File: config.mk
export PLATFORM = asap7
export DESIGN_NAME = fetch_unit
export DESIGN_NICKNAME = d
export VERILOG_FILES = /design/src/rtl/fetch_pkg.sv /design/src/rtl/fetch_buffer.sv /design/src/rtl/fetch_unit.sv
export SDC_FILE = /design/constraint.sdc
export NUM_CORES = 1
export LEC_CHECK = 0
export BUFFER_PORTS_ARGS = -buffer_cell BUFx3_ASAP7_75t_R
export CAP_MARGIN = 20
export CORE_ASPECT_RATIO = 0.9
export CORE_MARGIN = 1.5
export CORE_UTILIZATION = 40
export CORNER = TC
export CTS_CLUSTER_SIZE = 14
export DETAILED_ROUTE_END_ITERATION = 10
export GPL_TIMING_DRIVEN = 0
export REMOVE_ABC_BUFFERS = 1
export SLEW_MARGIN = 20
export SYNTH_ARGS = -nofsm -noshare
export SYNTH_HDL_FRONTEND = slang
export SYNTH_HIERARCHICAL = 1
export SYNTH_MINIMUM_KEEP_SIZE = 0
export SYNTH_SLANG_ARGS = --single-unit
File: constraint.sdc
# times in ps, capacitances in fF
create_clock -name clock -period 1010 [get_ports clock]
set_input_delay 303 -clock clock [delete_from_list [all_inputs] [get_ports clock]]
set_output_delay 303 -clock clock [all_outputs]
set_load 3 [all_outputs]
File: src/rtl/fetch_pkg.sv
// Shared types and constants for the instruction fetch stage.
// Holds the opcode field location, HALT encoding, buffer entry and FSM state.
package fetch_pkg;

    localparam int P_WIDTH      = 32;
    localparam int P_IWIDTH     = 24;
    localparam int OPCODE_MSB   = 23;
    localparam int OPCODE_LSB   = 20;

    localparam logic [3:0] HALTOPCODE = 4'hF;

    typedef struct packed {
        logic [P_IWIDTH-1:0] instruction;
        logic [P_WIDTH-1:0]  address;
    } fetch_entry_t;

    typedef enum logic {
        FETCH  = 1'b0,
        HALTED = 1'b1
    } fetch_state_t;

endpackage

File: src/rtl/fetch_buffer.sv
// Two-entry FIFO of fetched {instruction, address} pairs.
// Clear has priority over push and pop.
module fetch_buffer
    import fetch_pkg::*;
(
    input  logic         clock,
    input  logic         reset,
    input  logic         i_push,
    input  logic         i_pop,
    input  logic         i_clear,
    input  fetch_entry_t i_data,
    output fetch_entry_t o_head,
    output logic [1:0]   o_count
);

    fetch_entry_t r_mem [2];
    logic         r_rdPtr;
    logic         r_wrPtr;
    logic [1:0]   r_count;

    always_ff @(posedge clock or negedge reset) begin
        if (!reset) begin
            r_mem[0] <= '0;
            r_mem[1] <= '0;
            r_rdPtr  <= 1'b0;
            r_wrPtr  <= 1'b0;
            r_count  <= 2'd0;
        end else if (i_clear) begin
            r_rdPtr  <= 1'b0;
            r_wrPtr  <= 1'b0;
            r_count  <= 2'd0;
        end else begin
            if (i_push) begin
                r_mem[r_wrPtr] <= i_data;
                r_wrPtr        <= ~r_wrPtr;
            end
            if (i_pop) begin
                r_rdPtr <= ~r_rdPtr;
            end
            r_count <= r_count + {1'b0, i_push} - {1'b0, i_pop};
        end
    end

    assign o_head  = r_mem[r_rdPtr];
    assign o_count = r_count;

endmodule

File: src/rtl/fetch_unit.sv
// Instruction fetch stage: PC generation, synchronous imem reads, 2-deep
// buffering toward decode, branch redirect and HALT stop.
module fetch_unit
    import fetch_pkg::*;
#(
    parameter int          WIDTH            = 32,
    parameter int          INSTRUCTIONWIDTH = 24,
    parameter int          OPCODEWIDTH      = 4,
    parameter int unsigned RESETPC          = 0,
    parameter int unsigned PCSTEP           = 4,
    parameter int unsigned PCOFFSET         = 8
) (
    input  logic                        clock,
    input  logic                        reset,
    output logic [WIDTH-1:0]            imemAddress,
    output logic                        imemReadEnable,
    input  logic [INSTRUCTIONWIDTH-1:0] imemData,
    input  logic                        decodeReady,
    output logic                        instrValid,
    output logic [INSTRUCTIONWIDTH-1:0] instruction,
    output logic [WIDTH-1:0]            PC,
    input  logic                        branchTaken,
    input  logic [WIDTH-1:0]            branchTarget,
    output logic                        halted
);

    logic [WIDTH-1:0] r_pcFetch;
    logic [WIDTH-1:0] r_respPC;
    logic             r_respValid;
    fetch_state_t     r_state;

    fetch_entry_t     w_wrEntry;
    fetch_entry_t     w_head;
    logic [1:0]       w_count;
    logic [2:0]       w_occ;
    logic             w_valid;
    logic             w_pop;
    logic             w_push;
    logic             w_issue;
    logic             w_fetching;
    logic [OPCODEWIDTH-1:0] w_opcode;

    assign w_fetching = (r_state == FETCH);
    assign w_valid    = (w_count != 2'd0);
    assign w_pop      = w_valid & decodeReady;
    assign w_push     = r_respValid & w_fetching & ~branchTaken;
    assign w_opcode   = imemData[OPCODE_MSB:OPCODE_LSB];

    // Slots already spoken for: buffered words plus the read in flight.
    assign w_occ   = {1'b0, w_count} + {2'b00, r_respValid};
    assign w_issue = reset & w_fetching & ~branchTaken
                   & (w_occ < (3'd2 + {2'b00, w_pop}));

    assign w_wrEntry.instruction = imemData;
    assign w_wrEntry.address     = r_respPC;

    fetch_buffer u_buffer (
        .clock   (clock),
        .reset   (reset),
        .i_push  (w_push),
        .i_pop   (w_pop),
        .i_clear (branchTaken),
        .i_data  (w_wrEntry),
        .o_head  (w_head),
        .o_count (w_count)
    );

    always_ff @(posedge clock or negedge reset) begin
        if (!reset) begin
            r_pcFetch   <= WIDTH'(RESETPC);
            r_respPC    <= '0;
            r_respValid <= 1'b0;
            r_state     <= FETCH;
        end else if (branchTaken) begin
            r_pcFetch   <= branchTarget;
            r_respValid <= 1'b0;
            r_state     <= FETCH;
        end else begin
            r_respValid <= w_issue;
            if (w_issue) begin
                r_respPC  <= r_pcFetch;
                r_pcFetch <= r_pcFetch + WIDTH'(PCSTEP);
            end
            unique case (r_state)
                FETCH: begin
                    if (w_push && w_opcode == HALTOPCODE) begin
                        r_state <= HALTED;
                    end
                end
                HALTED: r_state <= HALTED;
                default: r_state <= FETCH;
            endcase
        end
    end

    assign imemAddress    = r_pcFetch;
    assign imemReadEnable = w_issue;
    assign instrValid     = w_valid;
    assign instruction    = w_valid ? w_head.instruction : '0;
    assign PC             = w_valid ? (w_head.address + WIDTH'(PCOFFSET)) : '0;
    assign halted         = (r_state == HALTED);

endmodule

==> impl_metrics.yaml, run 1 <==
status:
  outcome: "finished clean"
finish:
  layout.area.seq_um2: 69.0
  multiInputGateArea_um2: 66.7
  num_antenna_cells: 0
  fill_cells: 1977
  instances_no_fill: 1531
  syn_to_final_growth_pct: 19.7
  drive_above_1_share: 0.406
  nets: 1444
drt:
  wl_um: 3290
  drt_pass1_iterations: 4
  vias: 10300
  dr.first_iter.drc_count: 267
  wl_per_cell_um: 2.15
  viasPerCell: 6.72
  postRouteAntennaNets: 0
  dr_wl_m4_um: 273
  drc: 0
  wl_m3_um: 1490
  m2_length_um: 1440
  highest_layer: "M5"
run:
  cap_viol_max_count: 0
power:
  p_total_uw: 904
  power.leakage_uw: 0.139
  switching_power_uw: 317
  comb_power_share: 0.490
  peakVddDrop_v: 0.00141
  clkPwrFrac: 0.201
  switching_share: 0.350
  power.internal_uw: 587
  seqPwrFrac: 0.309
  power.density_mw_per_mm2: 5070
critical_path:
  critPathLaunch: "u_buffer/r_rdPtr"
  r2r_start: "imemAddress[2]"
  rrSetupSlack_ps: 608
  required_ps: 707
  worstSetupPathType: "flip-flop to primary output"
  worst-path-max-fanout: 17
  worstSetupStartpointType: "flip-flop"
  worstPathArrival_ps: 654
  critPathCaptureType: "primary output"
synthesis:
  synth.distinct_cells: 35
  yosys.area.top_type: "DFFASRHQNx1"
  yosys_warnings: 33
  ys_seq_area_frac: 0.463
  ys_seq_elements: 182
  synth_top_area_share: 0.463
  ys_top_cells_by_area: "DFFASRHQNx1 (46%), AND2x2 (7.2%), OA21x2 (6.2%), AO21x2 (6.0%), NAND2x1 (5.8%)"
  synth.avg_cell_area_um2: 0.139
  syn_inst: 1073
  netlist_area_um2: 149
die:
  die_w_um: 23.3
  die_h_um: 21.3
  rows: 67
  core-area_um2: 367
  io_pins: 151
  die_area_um2: 497
  initial_core_util: 0.406
global_routing:
  grt_pass1_vias: 9409
  overflow: 0
  grtUsageTotal: 0.0800
  grt_pass1_wl_um: 5060
  grt_max_degree: 75
place:
  port_buffers: 150
  dp_hpwl_um: 2340
  gp_congestion: 0.535
  place_inst: 1499
clocking:
  cts_max_path_buffers: 2
  cts_resized: 0
  ctsHoldBuffers: 0
  root_buffer: "BUFx4"
  numCtsBuffers: 17
  postCtsSetupBuffers: 0
  clock-sinks: 182
  clkTransAtPathRegs_ps: 17
  cts_tree: "built"
  insertion_delay_ps: 86
  h-tree-depth: 4
timing:
  max-slew-margin-rel: 0.301
  finalCritPeriodShare: 0.947
  tightest_slew_ps: 224
  final-setup-viol-count: 0
  finalMaxSlewViolations: 0
  fin_skew_ps: 5.81
  max_freq_mhz: 1050
  rsz0062_at_grt: "false"
  hold_viol_final: 0
  min_period_ps: 957
hold_path:
  min_from: "u_buffer/r_mem[4]"
  hp-class: "flip-flop to flip-flop"
==> worst paths after layout <==
path / end / depth (start not counted)
worst max-delay path: PC[31] / 13
worst min-delay path: u_buffer/r_mem[4] / 2
worst max register to register: imemAddress[31] / 6
worst min register to register: u_buffer/r_mem[4] / 2
max in group asynchronous: imemAddress[4] / 2
min in group asynchronous: u_buffer/r_mem[35] / 1
==> Yosys cell counts <==
cell and n:
AO32x1 14, AND3x1 14, OR3x1 13, BUFx2 38, DFFASRHQNx1 182, BUFx3 11, TIEHIx1 2, OA21x2 91
AND2x2 123, XNOR2x2 12, AND5x1 7, AND3x4 1, OR4x1 13, NOR2x1 67, OR4x2 5, AND4x1 13
INVx3 1, AND5x2 1, AO221x1 8, BUFx6f 11, AO221x2 1, AO222x2 2, NOR3x1 1, AO21x2 88
OR2x4 2, NAND2x1 98, OAI22x1 4, INVx1 146, OA211x2 2, OR5x1 1, XOR2x2 20, AO21x1 68
INVx2 1, BUFx12f 5, OR2x2 7
==> cells by family (layout without fill, tap and decap cells) <==
kind of cell	after synthesis	after routing	share of synthesized area
AND/OR/NAND/NOR	366	366	0.223
other	2	182	0.000587
AO/OA/AOI/OAI	278	278	0.190
XOR/XNOR	32	32	0.0345
buffers and inverters	213	357	0.0884
flip-flops	182	182	0.463
==> layout make-up <==
class                   count  area share
inverters                 148      0.0368
well taps                 134      0.0219
multi-input cells         676       0.374
clock inverters             4     0.00180
repair buffers            177       0.105
flip-flops and latches    182       0.387
clock buffers              28      0.0284
tie cells                 182      0.0447
==> power groups by stage <==
stage	Sequential (uW)	Combinational (uW)	Clock [uW]
after floorplan	295	329	0
after global placement	303	428	0
after detailed placement	284	446	0
after CTS	280	448	184
after global routing	282	467	191
final	279	443	182
==> through the flow <==
stage	hold slack, ps	utilization	setup slack, ps	TNS [ps]	cell area [um2]
after floorplan	67.8	-	-76.7	-1031	150
after global placement	69.3	0.455	-454	-15512	167
after detailed placement	69.7	0.471	96.7	0	173
after CTS	69.7	0.485	50.2	0	178
after global routing	70.7	0.485	29.9	0	178
final	69.4	0.485	53.2	0	178
==> routing by layer <==
layer  vias to the layer above  track usage
M1                        3909            -
M2                        5817        0.198
M3                         480        0.150
M4                          87       0.0291
M5                           0       0.0168
M6                           0            0
M7                           -            0
==> flip-flops by register name, indices dropped and copies added (netlist names) <==
| name | count |
|---|---|
| u_buffer/r_rdPtr | 1 |
| u_buffer/o_count | 2 |
| halted | 1 |
| r_respPC | 32 |
| r_respValid | 1 |
| imemAddress | 32 |
| u_buffer/r_mem | 112 |
| u_buffer/r_wrPtr | 1 |
==> layout by cell type, fill, tap and decap left out, drive strengths merged, types with 9 or more instances in the layout <==
| master | n |
|---|---|
| OR3 | 13 |
| OR2 | 9 |
| AND2 | 123 |
| NOR2 | 67 |
| INV | 152 |
| OR4 | 18 |
| AO221 | 9 |
| AND3 | 15 |
| AO21 | 156 |
| XNOR2 | 12 |
| NAND2 | 98 |
| AO32 | 14 |
| AND4 | 13 |
| BUF | 205 |
| DFFASRHQN | 182 |
| OA21 | 91 |
| TIEHI | 182 |
| XOR2 | 20 |
==> critical path, cell delays in order (launching register included) <==
cell,delay [ps]
DFFASRHQNx1,84
BUFx6f,34
BUFx6f,24
BUFx6f,24
BUFx6f,24
NAND2x1,13
OA21x2,31
AND4x1,47
AND4x1,63
AND5x2,82
AND5x1,55
XOR2x2,29
AND2x2,19
BUFx3,23
Note: power is estimated with default switching activity, not from simulation.
==> inputs of run 2 (changes only) <==
--- a/config.mk
+++ b/config.mk
@@ -18,6 +18,4 @@
 export SLEW_MARGIN = 20
 export SYNTH_ARGS = -nofsm -noshare
 export SYNTH_HDL_FRONTEND = slang
-export SYNTH_HIERARCHICAL = 1
-export SYNTH_MINIMUM_KEEP_SIZE = 0
 export SYNTH_SLANG_ARGS = --single-unit
==> run 2 against run 1 <==
Hold slack got worse by 13 ps; sequential share of layout area is 0.060 points higher; global-route usage increased by 0.12 points; largest power group is now registers; highest routed layer unchanged.
==> impl_metrics.yaml, run 2 <==
clocking:
  h-tree-depth: 4
  root_buffer: "BUFx4"
  cts_max_path_buffers: 2
  ctsHoldBuffers: 0
  clock-sinks: 182
  numCtsBuffers: 17
  cts_resized: 1
  postCtsSetupBuffers: 0
  insertion_delay_ps: 88
  clkTransAtPathRegs_ps: 17
  cts_tree: "built"
synthesis:
  netlist_area_um2: 147
  yosys.area.top_type: "DFFASRHQNx1"
  synthAdderAreaFrac: 0
  ys_top_cells_by_count: "DFFASRHQNx1 (182), AND2x2 (132), AO21x1 (117)"
  synth.distinct_cells: 34
  ys_seq_elements: 182
  synth_top_area_share: 0.470
  ys_seq_area_frac: 0.470
  synth_comb_area_leader: "compound AO/OA/AOI/OAI gates"
  synth_most_common_cell: "DFFASRHQNx1"
  synth.avg_cell_area_um2: 0.143
  ys_top_cells_by_area: "DFFASRHQNx1 (47%), AND2x2 (7.9%), AO21x1 (7.0%), AOI21x1 (5.9%), NAND2x1 (4.5%)"
  synth_compound_area_frac: 0.228
  synth-simple-area-share: 0.221
  synth-xor-area-share: 0.0218
  synthArstFlopShare: 1.00
  yosys_warnings: 1
  synth_flop_cell: "DFFASRHQNx1"
  syn_inst: 1025
timing:
  finalMaxSlewViolations: 0
  fin_setup_tns_ps: 0
  max-slew-margin-rel: 0.458
  tightest_slew_ps: 173
  final-setup-viol-count: 0
  holdWs_ps: 56.2
  max_freq_mhz: 1010
  rsz0062_at_grt: "false"
  finalCritPeriodShare: 0.979
  fin_skew_ps: 6.72
  hold_viol_final: 0
  min_period_ps: 988
global_routing:
  top_usage_layer: "M2"
  m4_usage: 0.0254
  overflow: 0
  grt_max_degree: 78
  grt_pass1_vias: 9528
  m3_usage: 0.151
  m2_usage: 0.204
  grtUsageTotal: 0.0812
  grt_pass1_wl_um: 5170
power:
  switching_power_uw: 224
  seqPwrFrac: 0.445
  switching_share: 0.337
  comb_power_share: 0.309
  power.internal_uw: 441
  power.density_mw_per_mm2: 3740
  power.leakage_uw: 0.140
  clkPwrFrac: 0.246
  peakVddDrop_v: 0.00138
die:
  die_h_um: 21.2
  core-area_um2: 359
  die_area_um2: 491
  initial_core_util: 0.409
  io_pins: 151
  die_w_um: 23.2
  rows: 66
drt:
  postRouteAntennaNets: 0
  viasPerCell: 7.00
  dr.first_iter.drc_count: 289
  drt_pass1_iterations: 3
  wl_per_cell_um: 2.21
  drc: 0
  wl_um: 3280
  vias: 10400
critical_path:
  required_ps: 707
  worstSetupStartpointType: "input port"
  worstSetupPathType: "input port to primary output"
  reg2reg_depth: 7
  worstPathArrival_ps: 685
  critPathCaptureType: "primary output"
  rrSetupSlack_ps: 585
  worst-path-max-fanout: 34
  r2r_start: "u_buffer.o_count[1]"
  reg2reg_to: "imemAddress[31]"
status:
  outcome: "finished clean"
finish:
  syn_to_final_growth_pct: 21.2
  final_cell_mix: "DFFASRHQNx1 (182), TIEHIx1 (182), BUFx3 (149), AND2x2 (132), AO21x1 (117)"
  num_antenna_cells: 0
  largest_register: "u_buffer.r_mem"
  drive_above_1_share: 0.357
  nets: 1403
  largest_register_ffs: 112
run:
  cap_viol_max_count: 0
hold_path:
  min_from: "u_buffer.r_mem[28]"
  holdPathEnd: "u_buffer.r_mem[28]"
  whs_path_depth: 1
  hp-class: "flip-flop to flip-flop"
place:
  dp_hpwl_um: 2500
  port_buffers: 150
  gp_congestion: 0.545
[run 2: cell types whose count changed in the layout (fill, tap and decap cells not counted), sizes merged, moves of 7 or more]
cell and delta:
NOR2 -24, AND2 +9, AOI21 +74, XOR2 -17, OR3 +23, OAI21 +10, NOR3 +7, NAND2 -23
OA211 +35, AO21 -38, OR2 +7, INV -65, OA21 -40
[run 2: cells by family after synthesis]
| logic type | after synthesis |
|---|---|
| AO/OA/AOI/OAI | 316 |
| XOR/XNOR | 20 |
| buffers and inverters | 149 |
| flip-flops | 182 |
| other | 1 |
| AND/OR/NAND/NOR | 357 |
[run 2: worst max-delay path by stage]
stage / slack, ps / cells past startpoint / startpoint / endpoint
floorplan: -201 / 6 / u_buffer.r_rdPtr / PC[30]
global placement: -517 / 5 / reset / imemReadEnable
detailed placement: -32 / 7 / branchTaken / imemReadEnable
CTS: 22 / 7 / branchTaken / imemReadEnable
global route: 2 / 7 / branchTaken / imemReadEnable
finish: 22 / 7 / branchTaken / imemReadEnable
[run 2: cell type report]
cell class / instances / area (um2)
Tie cell: 182 / 7.96
Sequential cell: 182 / 69.0
Tap cell: 132 / 3.85
Clock buffer: 21 / 3.86
Multi-Input combinational cell: 693 / 69.2
Fill cell: 1924 / 181
Timing Repair Buffer: 189 / 19.8
Clock inverter: 9 / 0.889
Inverter: 78 / 3.46
[run 2: metal layers]
layer	up-vias	routed length, um
M5	0	81
M4	96	288
M2	5855	1390
M1	3919	-
M3	527	1520
M7	-	0
M6	0	0
[run 2: power groups by stage]
stage | Sequential [uW] | Combinational, uW | Clock, uW
after global placement | 302 | 200 | 0
after CTS | 296 | 207 | 167
final | 296 | 205 | 164
after floorplan | 295 | 159 | 0
after global routing | 299 | 217 | 173
after detailed placement | 301 | 206 | 0
[run 2: through the flow]
stage	total power, uW	util	setup slack [ps]	instance area (um2)	cells
6_report	665	0.496	21.5	178	1486
3_3_place_gp	502	0.464	-517	167	1417
5_1_grt	689	0.496	2.34	178	1486
3_5_place_dp	507	0.483	-32.3	173	1456
2_1_floorplan	454	-	-201	150	1135
4_1_cts	670	0.496	21.9	178	1486
[run 2: worst max-delay path, stage by stage]
cell,delay [ps]
BUFx3,37
INVx2,69
AND3x1,54
NAND2x1,42
BUFx6f,39
INVx1,80
BUFx3,46
==> inputs of run 3 (changes only) <==
--- a/config.mk
+++ b/config.mk
@@ -5,6 +5,7 @@
 export SDC_FILE = /design/constraint.sdc
 export NUM_CORES = 1
 export LEC_CHECK = 0
+export ABC_AREA = 1
 export BUFFER_PORTS_ARGS = -buffer_cell BUFx3_ASAP7_75t_R
 export CAP_MARGIN = 20
 export CORE_ASPECT_RATIO = 0.9
==> run 3 against run 2 <==
Via count up 7.5%; area after synthesis up 12%; sequential power up 29%; hold slack better by 2.5 ps; power up 74%; cell area up 12%; wire length up 6.3%; critical endpoint is now PC[17].
==> impl_metrics.yaml, run 3 <==
drt:
  drt_pass1_iterations: 4
  wl_per_cell_um: 2.03
  drc: 0
  dr.first_iter.drc_count: 204
  wl_um: 3490
  postRouteAntennaNets: 0
  vias: 11200
  viasPerCell: 6.52
critical_path:
  r2r_start: "u_buffer.o_count[0]"
  path_buf_inv: 6
  endpoint: "PC[17]"
  worstSetupStartpointType: "flip-flop"
  worstPathArrival_ps: 570
  rrSetupSlack_ps: 647
  crit_slowest_cell: "DFFASRHQNx1"
  critPathLaunch: "u_buffer.r_rdPtr"
  reg2reg_to: "imemAddress[25]"
  worstSetupPathType: "flip-flop to primary output"
  max_stage_delay_ps: 92
  required_ps: 707
  path_depth: 13
  reg2reg_depth: 10
  cp_top_family: "buffers and inverters"
  worst-path-max-fanout: 33
  crit_chain: "BUFx6f > BUFx6f > BUFx6f > BUFx6f > INVx2 > NOR2x1 > OAI22x1 > NOR2x1 > NAND2x1 > NOR2x1 > NOR2x1 > NOR3x1 > BUFx3"
  critPathCaptureType: "primary output"
run:
  cap_viol_max_count: 0
synthesis:
  syn_inst: 1236
  netlist_area_um2: 165
  yosys.area.top_type: "DFFASRHQNx1"
  synth_flop_cell: "DFFASRHQNx1"
  ys_seq_elements: 182
  ys_top_cells_by_count: "NOR2x1 (287), AO21x1 (187), DFFASRHQNx1 (182)"
  synth.avg_cell_area_um2: 0.133
  synthArstFlopShare: 1.00
  synth_top_area_share: 0.418
  ys_seq_area_frac: 0.418
  synth.distinct_cells: 29
  ys_top_cells_by_area: "DFFASRHQNx1 (42%), NOR2x1 (15%), AO21x1 (9.9%), NAND2x1 (6.2%), OAI21x1 (4.0%)"
  yosys_warnings: 1
  synth_most_common_cell: "NOR2x1"
status:
  outcome: "finished clean"
place:
  port_buffers: 150
  dp_hpwl_um: 2700
  post-place-ws_ps: 169
  place_inst: 1682
  gp_congestion: 0.556
die:
  die_w_um: 24.4
  initial_core_util: 0.408
  rows: 70
  io_pins: 151
  die_h_um: 22.3
  core-area_um2: 404
  die_area_um2: 543
hold_path:
  hp-class: "flip-flop to flip-flop"
timing:
  holdWs_ps: 58.7
  max_freq_mhz: 1150
  finalMaxSlewViolations: 0
  fin_setup_tns_ps: 0
  min_period_ps: 873
  finalWorstSetupSlack_ps: 137
  fin_skew_ps: 8.03
  finalCritPeriodShare: 0.864
  hold_viol_final: 0
  max-slew-margin-rel: 0.395
  rsz0062_at_grt: "false"
  final-setup-viol-count: 0
  tightest_slew_ps: 193
power:
  peakVddDrop_v: 0.00253
  power.leakage_uw: 0.141
  power.density_mw_per_mm2: 5810
clocking:
  cts_max_path_buffers: 2
  cts_resized: 0
  root_buffer: "BUFx8"
  clock-sinks: 182
  postCtsSetupBuffers: 0
  cts_tree: "built"
  insertion_delay_ps: 81
  h-tree-depth: 4
  numCtsBuffers: 17
  ctsHoldBuffers: 0
  clkTransAtPathRegs_ps: 15
finish:
  nets: 1621
  multiInputGateArea_um2: 84.2
  fin_util: 0.493
  layout.area.seq_um2: 69.0
  final_common_cell: "NOR2x1"
  instances_no_fill: 1714
  num_antenna_cells: 0
  syn_to_final_growth_pct: 20.9
  fill_cells: 2162
  largest_register_ffs: 112
  largest_register: "u_buffer.r_mem"
  drive_above_1_share: 0.197
  final_cell_mix: "NOR2x1 (287), AO21x1 (187), DFFASRHQNx1 (182), TIEHIx1 (182), BUFx3 (149)"
global_routing:
  grtUsageTotal: 0.0782
  grt_max_degree: 81
  overflow: 0
  grt_pass1_wl_um: 5500
  grt_pass1_vias: 10200
-- run 3: changes by cell type in the layout (fill, tap and decap cells not counted), sizes merged, moves of 17 or more --
| cell | before | now |
|---|---|---|
| AND2 | 132 | 29 |
| AO21 | 118 | 187 |
| AOI21 | 74 | 45 |
| INV | 87 | 137 |
| NAND2 | 75 | 127 |
| NAND3 | 1 | 22 |
| NOR2 | 43 | 294 |
| OA21 | 51 | 15 |
| OA211 | 37 | 0 |
| OAI21 | 10 | 57 |
| OR3 | 36 | 3 |
| OR4 | 18 | 0 |
| XNOR2 | 17 | 0 |
-- run 3: per-stage QoR --
step / total power, uW / instance area, um2
after floorplan: 817 / 167
after global placement: 937 / 184
after detailed placement: 938 / 192
after CTS: 1170 / 199
after global routing: 1210 / 199
final: 1160 / 199
-- run 3: worst reg2reg max path: stages, from the launching register on --
cell	delay, ps
DFFASRHQNx1	74
AND2x2	27
AO21x1	26
NAND2x2	30
BUFx12f	33
BUFx12f	31
BUFx12f	37
BUFx12f	25
NOR2x1	23
OAI21x1	16
NAND3x1	19
-- run 3: worst min path at each step --
stage | start | to | slack, ps | cells after the start
after floorplan | r_respPC[31] | r_respPC[31] | 56 | 1
after global placement | r_respPC[29] | r_respPC[29] | 58 | 1
after detailed placement | r_respPC[29] | r_respPC[29] | 59 | 1
after CTS | r_respPC[29] | r_respPC[29] | 59 | 1
after global routing | r_respPC[29] | r_respPC[29] | 59 | 1
final | r_respPC[29] | r_respPC[29] | 59 | 1
-- run 3: report_power, final --
group	leakage, uW	internal (uW)	total [uW]	switching [uW]
clock network	0.0109	134	229	94.4
logic	0.0981	240	549	309
registers	0.0316	315	381	65.6
-- run 3: layout make-up --
class,count,area share
multi-input cells,861,0.422
flip-flops and latches,182,0.346
repair buffers,187,0.103
tie cells,182,0.0399
clock buffers,22,0.0309
inverters,130,0.0291
well taps,140,0.0205
clock inverters,10,0.00819
-- run 3: cell families (layout without fill, tap and decap cells) --
kind of cell | count (synthesis) | count (layout) | share of synthesized area
XOR/XNOR | 19 | 19 | 0.0185
AO/OA/AOI/OAI | 323 | 323 | 0.197
buffers and inverters | 192 | 349 | 0.0711
flip-flops | 182 | 182 | 0.418
AND/OR/NAND/NOR | 519 | 519 | 0.295
other | 1 | 182 | 0.000265
-- run 3: metal layers --
metal / wire, um / up-vias / part of all wire / global-route usage
M7: 0 / - / 0 / 0
M3: 1560 / 457 / 0.45 / 0.141
M5: 93 / 0 / 0.027 / 0.0190
M4: 257 / 90 / 0.074 / 0.0248
M2: 1570 / 6216 / 0.45 / 0.202
M6: 0 / 0 / 0 / 0
M1: - / 4411 / - / -
